**src/rtl/fetch_decode.sv**
```systemverilog
// fetch_decode: instruction fetch + decode stage in front of the CPU control FSM.
//
// Owns the program counter and the instruction register (IR). A fetch runs a
// request/valid handshake to instruction memory with any latency of one cycle
// or more. The IR is decoded combinationally into opcode, is_alu_operation and
// operand fields. The PC advances on next_, either sequentially or by a
// conditional branch (BEQ/BNE) whose 4-bit signed offset is carried in rd.
//
// Ports:
//   clock, reset_n      clock, synchronous active-low reset
//   fetch_, next_       control strobes: start a fetch / advance the PC
//   halt_               CPU halted; the block parks in HALTED until reset
//   branch_cond         rs1==rs2 compare result, sampled with next_
//   imem_req/imem_addr  read request pulse and address (held until data returns)
//   imem_valid/rdata    read data return
//   fetch_busy          fetch in flight; the control FSM stalls on it
//   opcode..imm, pc     decoded IR fields and current PC
//   proto_err           sticky protocol-violation flag
//
// Optional build macro FETCH_DECODE_INSTR_COUNT_EN adds retired_count[15:0],
// a saturating count of accepted next_ strobes.
module fetch_decode #(
  parameter int ADDR_WIDTH   = 8,
  parameter int INSTR_WIDTH  = 16,
  parameter int OPCODE_SIZE  = 4,
  parameter int ALU_OP_COUNT = 8,
  parameter int BEQ_OP       = 12,
  parameter int BNE_OP       = 13,
  parameter int HALT_OP      = 15
) (
  input  logic                   clock,
  input  logic                   reset_n,
  input  logic                   fetch_,
  input  logic                   next_,
  input  logic                   halt_,
  input  logic                   branch_cond,
  output logic                   imem_req,
  output logic [ADDR_WIDTH-1:0]  imem_addr,
  input  logic                   imem_valid,
  input  logic [INSTR_WIDTH-1:0] imem_rdata,
  output logic                   fetch_busy,
  output logic [OPCODE_SIZE-1:0] opcode,
  output logic                   is_alu_operation,
  output logic [3:0]             rd,
  output logic [3:0]             rs1,
  output logic [3:0]             rs2,
  output logic [7:0]             imm,
  output logic [ADDR_WIDTH-1:0]  pc,
  output logic                   proto_err
`ifdef FETCH_DECODE_INSTR_COUNT_EN
  ,
  output logic [15:0]            retired_count
`endif
);

  typedef enum logic [1:0] {S_IDLE, S_REQ, S_WAIT, S_HALTED} state_e;

  localparam logic [OPCODE_SIZE-1:0] BEQ  = OPCODE_SIZE'(BEQ_OP);
  localparam logic [OPCODE_SIZE-1:0] BNE  = OPCODE_SIZE'(BNE_OP);
  localparam logic [OPCODE_SIZE-1:0] HALT = OPCODE_SIZE'(HALT_OP);
  // One extra bit so ALU_OP_COUNT == 2^OPCODE_SIZE still compares correctly.
  localparam logic [OPCODE_SIZE:0]   ALU_LIM = (OPCODE_SIZE+1)'(ALU_OP_COUNT);

  state_e                 state_q, state_d;
  logic [ADDR_WIDTH-1:0]  pc_q, pc_d;
  logic [ADDR_WIDTH-1:0]  addr_q, addr_d;
  logic [INSTR_WIDTH-1:0] ir_q, ir_d;
  logic                   err_q, err_d;
  logic                   busy_st, fetch_ok, next_ok, taken;
  logic [ADDR_WIDTH-1:0]  br_off;

  // Decode
  assign opcode           = ir_q[INSTR_WIDTH-1 -: OPCODE_SIZE];
  assign rd               = ir_q[11:8];
  assign rs1              = ir_q[7:4];
  assign rs2              = ir_q[3:0];
  assign imm              = ir_q[7:0];
  assign is_alu_operation = ({1'b0, opcode} < ALU_LIM);

  // Branch offset is rd, sign-extended; PC arithmetic wraps naturally.
  assign br_off = {{(ADDR_WIDTH-4){rd[3]}}, rd};
  assign taken  = ((opcode == BEQ) && branch_cond) || ((opcode == BNE) && !branch_cond);

  // Registered busy (REQ/WAIT) is what the protocol checks use; the output
  // additionally covers the accept cycle so the control FSM stalls at once.
  assign busy_st    = (state_q == S_REQ) || (state_q == S_WAIT);
  assign fetch_busy = busy_st || fetch_ok;
  assign imem_req   = (state_q == S_REQ);
  assign imem_addr  = addr_q;
  assign pc         = pc_q;
  assign proto_err  = err_q;

  always_comb begin
    state_d  = state_q;
    pc_d     = pc_q;
    addr_d   = addr_q;
    ir_d     = ir_q;
    err_d    = err_q;
    fetch_ok = 1'b0;
    next_ok  = 1'b0;

    if ((fetch_ && (busy_st || state_q == S_HALTED)) ||
        (next_ && busy_st) || (fetch_ && next_))
      err_d = 1'b1;

    unique case (state_q)
      S_IDLE: begin
        if (halt_) begin
          state_d = S_HALTED;
        end else if (fetch_ && !next_) begin
          fetch_ok = 1'b1;
          addr_d   = pc_q;
          state_d  = S_REQ;
        end else if (next_ && !fetch_) begin
          next_ok = 1'b1;
          pc_d    = pc_q + (taken ? br_off : ADDR_WIDTH'(1));
        end
      end
      // Data is never sampled in REQ, even if imem_valid is already high.
      S_REQ:  state_d = halt_ ? S_HALTED : S_WAIT;
      S_WAIT: begin
        if (halt_) begin
          state_d = S_HALTED;
        end else if (imem_valid) begin
          ir_d    = imem_rdata;
          state_d = S_IDLE;
        end
      end
      default: state_d = S_HALTED;
    endcase
  end

  always_ff @(posedge clock) begin
    if (!reset_n) begin
      state_q <= S_IDLE;
      pc_q    <= '0;
      addr_q  <= '0;
      ir_q    <= '0;
      err_q   <= 1'b0;
    end else begin
      state_q <= state_d;
      pc_q    <= pc_d;
      addr_q  <= addr_d;
      ir_q    <= ir_d;
      err_q   <= err_d;
    end
  end

`ifdef FETCH_DECODE_INSTR_COUNT_EN
  logic [15:0] cnt_q, cnt_d;

  // next_ is only accepted in IDLE, so the count is frozen in HALTED.
  always_comb begin
    cnt_d = cnt_q;
    if (next_ok && (cnt_q != 16'hFFFF))
      cnt_d = cnt_q + 16'd1;
  end

  always_ff @(posedge clock) begin
    if (!reset_n) cnt_q <= '0;
    else          cnt_q <= cnt_d;
  end

  assign retired_count = cnt_q;
`endif

  // HALT_OP is an encoding owned by the control FSM; it has no local effect.
  logic halt_op_unused;
  assign halt_op_unused = (opcode == HALT);

endmodule

```
**config.mk**
```make
export PLATFORM = ihp-sg13g2
export DESIGN_NAME = fetch_decode
export DESIGN_NICKNAME = d
export VERILOG_FILES = /design/src/rtl/fetch_decode.sv
export SDC_FILE = /design/constraint.sdc
export NUM_CORES = 1
export LEC_CHECK = 0
export ABC_AREA = 1
export BUFFER_PORTS_ARGS = -buffer_cell sg13g2_buf_1
export CELL_PAD_IN_SITES_DETAIL_PLACEMENT = 0
export CELL_PAD_IN_SITES_GLOBAL_PLACEMENT = 1
export CORE_UTILIZATION = 35
export DETAILED_ROUTE_END_ITERATION = 8
export HOLD_SLACK_MARGIN = 0.15
export PLACE_DENSITY_LB_ADDON = 0.1
export SLEW_MARGIN = 15
export SYNTH_ARGS = -nofsm -noshare
export SYNTH_HDL_FRONTEND = slang
export SYNTH_SLANG_ARGS = --single-unit
```
**constraint.sdc**
```tcl
create_clock -name clock -period 1.3 [get_ports clock]
set_input_delay 0.26 -clock clock [delete_from_list [all_inputs] [get_ports clock]]
set_output_delay 0.26 -clock clock [all_outputs]
set_load 0.01 [all_outputs]
```
After elaboration in Yosys (flattened, before gate mapping). Index checks and enable logic that the tools add are counted.

Logic and storage cells: 47. Register bits: 35. Bits of input ports: 23.

Reductions and logical operators: 21. Magnitude comparators: 1. $add $sub $neg: 1. Multiplexer cells: 10. Equality and inequality tests: 7. Bitwise gates (word level): 2.

Operators with widths (number): $add A8 B8 Y8 (1); $eq A4 B4 Y1 const B (2); $mux W2 (4); $mux W8 (1); $logic_and A1 B1 Y1 (7); $logic_or A1 B1 Y1 (6); $ne A3 B3 Y1 const B (2); $pmux W2 S3 (1); $reduce_and A3 Y1 (2); $eq A2 B2 Y1 const B (2); $lt A4 B4 Y1 const B (1); $mux W1 (4); $reduce_and A4 Y1 (1); $logic_not A1 Y1 (3); $eq A2 B1 Y1 const B (1); $logic_not A2 Y1 (1); $not A1 Y1 (2); $reduce_and A2 Y1 (1).

Longest topological paths before layout.
Depth after elaboration: 6. Gate-level depth with buffers: 15. Gate-level depth less buffers: 15.

Worst setup path before layout. Ideal clock, no wire load.

Path kind: input port to flip-flop. Start point: input port branch_cond. End point: register pc_q[7] (netlist: pc[7]). Data arrival time: 1222 ps. Buffers on the path: 0. Stages on the path: 13. Slack: -39 ps. Data required time: 1182 ps. Cells stage by stage: xnor2_1 > nor2_2 > nand2_1 > xnor2_1 > nand2_1 > nand2_2 > nand2_2 > nand3_1 > nand4_1 > nand2_1 > nand2b_2 > nor2b_2 > nor2b_2.

Word-level cells in the longest chain between the ends: 5.

RTL lines: start: declaration (RTL line 36) `input logic branch_cond,`; $logic_not A1 Y1 (RTL line 82) `assign taken = ((opcode == BEQ) && branch_cond) || ((opcode == BNE) && !branch_cond);`; $logic_and A1 B1 Y1 (RTL line 82); $logic_or A1 B1 Y1 * (RTL line 82); $mux W8 * (RTL line 116) `pc_d = pc_q + (taken ? br_off : ADDR_WIDTH'(1));`; $add A8 B8 Y8 * (RTL line 116); end signal: assignment (RTL line 142) `pc_q <= pc_d;`; end: declaration (RTL line 65) `logic [ADDR_WIDTH-1:0] pc_q, pc_d;`.

Mark *: on every way between the ends. The rest lies on a longest branch, timed or not. A chain may end at the register's enable or synchronous reset.

Final worst setup path.
Start point: register ir_q[12]. End point: register pc_q[7] (netlist: pc[7]).

Word-level cells in the longest chain between the ends: 5.

RTL lines: start: declaration (RTL line 67) `logic [INSTR_WIDTH-1:0] ir_q, ir_d;`; start signal: assignment (RTL line 144) `ir_q <= ir_d;`; $eq A4 B4 Y1 (RTL line 82); $logic_and A1 B1 Y1 (RTL line 82); $logic_or A1 B1 Y1 * (RTL line 82); $mux W8 * (RTL line 116); $add A8 B8 Y8 * (RTL line 116).

Marked as above.

==> reports/summary.txt <==
clock root buffer = buf_4
flops & latches, synth = 35
worst skew pair latency = 0.23 ns
Hold Path Sink = ir_q[3]
Ports = 67
clock slew at reported path FFs = 0.05 ns
vias in the first global route = 1672
min-delay src = imem_rdata[3]
Max FO, Critical Path = 5
tapcell count = 0
Detail Route Antenna Nets = 0
clock sinks = 35
routed wl Metal4 = 47 um
Area Overhead vs Synth = 32.9%
Final setup viols = 4
DRT iter0 DRCs = 51
Fmax achieved = 714 MHz
worst path required time = 1.42 ns
cell count of the worst hold path = 3
total track usage = 5.37%
Ys Warns = 1
fill count = 592
headroom to the max-slew limit = 92.9%
clock skew = 0.00818 ns
Final Hold Viols = 0
first-pass GRT wire length = 10200 um
Data arrival, critical path = 1.52 ns
max-cap viol count = 0
VDD IR max = 2.32 mV
Final nets = 379
crit path time final = 1.40 ns
crit path cell chain = xnor2_1, nor2_2, a21oi_2, o21ai_1, nand2_1, nand2_2, nand2_2, nand3_1, nand4_1, nand2_1, nand2b_2, nor2b_2, nor2b_2
antenna violations before repair = 0
Max Root-Sink Buffers = 2
Port-buffer cells = 66
vias = 1632
critical path class = reg2reg
standard-cell rows = 25
CP max stage cell = dfrbpq_1
max-fanout violation count = 0
H-Tree Depth = 3
HP Class = in2reg
clock buffer count from CTS = 9
dpl hpwl = 5160 um
setup slack after layout = -0.0999 ns
share of post-route cells with drive strength above 1 = 7.52%
final setup TNS = -0.226 ns
wire length on Metal2 = 3530 um
Post-DP Area = 4200 um^2
drc violations = 0
leakage power = 0.303 uW
CTS tree = done
WL final = 6390 um
RSZ-0062 raised after global routing = yes
critical path launch point type = flip-flop
hold_buf cts = 0
Vias/cell = 4.55
register area share after synthesis = 51.9%
DR WL/cell = 17.8 um
Cells after Synth = 221
cell area power density = 516 nW/um^2
antenna cell count = 0
worst reg-to-reg path cell count = 13
worst-margin pin slew = 0.177 ns
run status = finished, violations left
Final period util = 108%
die height = 132 um
final instance area = 4390 um^2
remaining global-route overflow = 0
Placer Congestion = 0.492
FF-to-FF End = pc[7]
CP Launch Point = ir_q[12]
failing checks = negative setup slack
post-synthesis cell area = 3300 um^2
Final Max Slew Viols = 0
slowest stage delay, CP = 0.19 ns
setup slack, reg-to-reg = -0.1 ns
CP Capture Type = flip-flop
post-route core utilization = 48.1%
Synth cell types = 24
core area = 9120 um^2
pin count of the biggest net entering global routing = 9
Starting Density = 36.2%
Die Wd = 132 um
reg2reg start = ir_q[12]
Pre-antenna DRT Iters = 4
wire length on Metal3 = 2820 um
die area = 17500 um^2
synthesized area per cell = 14.9 um^2
-- placed cells by master, fill, tap and decap left out, drive strengths merged --
master,count
tiehi,35
nor2b,4
xnor2,10
nand4,1
o21ai,34
nand3b,1
a21oi,35
dfrbpq,35
nand2b,1
nand2,17
and3,1
nand3,7
inv,46
xor2,2
buf,116
nor3,2
a21o,1
nor2,11
-- layer usage --
metal | vias to the layer above | track usage, % | share of wire, %
Metal1 | 968 | - | -
Metal2 | 648 | 13.4 | 55
Metal3 | 16 | 8.65 | 44
Metal4 | 0 | 0 | 0.74
Metal5 | - | 0 | 0
-- flip-flops by register name, summed over array words and instances (netlist names) --
name       cells
pc             8
proto_err      1
state_q        2
imem_addr      8
ir_q          16
-- cells by family (layout without fill, tap and decap cells) --
group | count (synthesis) | after routing | share of synthesized area [%]
XOR/XNOR | 12 | 12 | 5.27
other | 1 | 35 | 0.220
AND/OR/NAND/NOR | 45 | 45 | 12.4
flip-flops | 35 | 35 | 51.9
buffers and inverters | 58 | 162 | 10.7
AO/OA/AOI/OAI | 70 | 70 | 19.5
-- what timing repair did --
item,in CTS,in global routing
gates resized for setup,2,0
setup endpoints to repair,3,4
setup buffers,2,2
pin swaps,2,3
-- critical path: cells and delay by family (launching register included) --
kind	cells	cell delay, ns
DFF	1	0.19
and+or+nand+nor	10	0.76
AOI/OAI and AO/OA	2	0.23
xor gates and xnor gates	1	0.12
-- metrics by stage --
step                cells  hold WS, ns  setup slack (ns)  power (uW)
global placement      341        0.277            -0.184        1760
floorplan             255        0.291           -0.0394        1670
CTS                   357        0.221           -0.0910        2300
detailed placement    341        0.279            -0.219        1760
global route          359        0.215            -0.216        2370
finish                359        0.232           -0.0999        2270
-- synth_stat cells --
library cell / count / area share (%)
buf_1: 17 / 3.7
nand2_2: 6 / 2.0
nor3_1: 2 / 0.55
inv_4: 1 / 0.33
a21o_1: 1 / 0.38
nand2b_2: 1 / 0.44
inv_1: 39 / 6.4
nor2b_2: 2 / 0.77
nor2b_1: 2 / 0.55
nand2_1: 11 / 2.4
nand3b_1: 1 / 0.38
nand4_1: 1 / 0.33
nor2_2: 2 / 0.66
tiehi: 1 / 0.22
and3_1: 1 / 0.38
a21oi_1: 34 / 9.3
nand3_1: 7 / 1.9
xor2_1: 2 / 0.88
a21oi_2: 1 / 0.44
inv_2: 1 / 0.22
o21ai_1: 34 / 9.3
xnor2_1: 10 / 4.4
nor2_1: 9 / 2.0
dfrbpq_1: 35 / 52
-- how the worst max path moves through the flow --
stage,endpoint,slack (ns)
2_1_floorplan,pc[7],-0.04
3_3_place_gp,pc[7],-0.18
3_5_place_dp,pc[7],-0.22
4_1_cts,pc[7],-0.09
5_1_grt,pc[7],-0.22
6_report,pc[7],-0.1
-- where the power goes --
group          internal, uW  switching [uW]  total (uW)
Clock                   265             261         526
Sequential             1520            25.4        1550
Combinational          78.9             115         194
-- layout make-up --
| class | count | area (um^2) | share of cell area (%) |
|---|---|---|---|
| flip-flops and latches | 35 | 1720 | 39.1 |
| multi-input cells | 127 | 1230 | 28.0 |
| repair buffers | 107 | 800 | 18.2 |
| clock buffers | 9 | 131 | 2.98 |
| inverters | 41 | 230 | 5.25 |
| tie cells | 35 | 254 | 5.79 |
| clock inverters | 5 | 27.2 | 0.620 |
No activity file was read; power rests on OpenSTA's default activity.
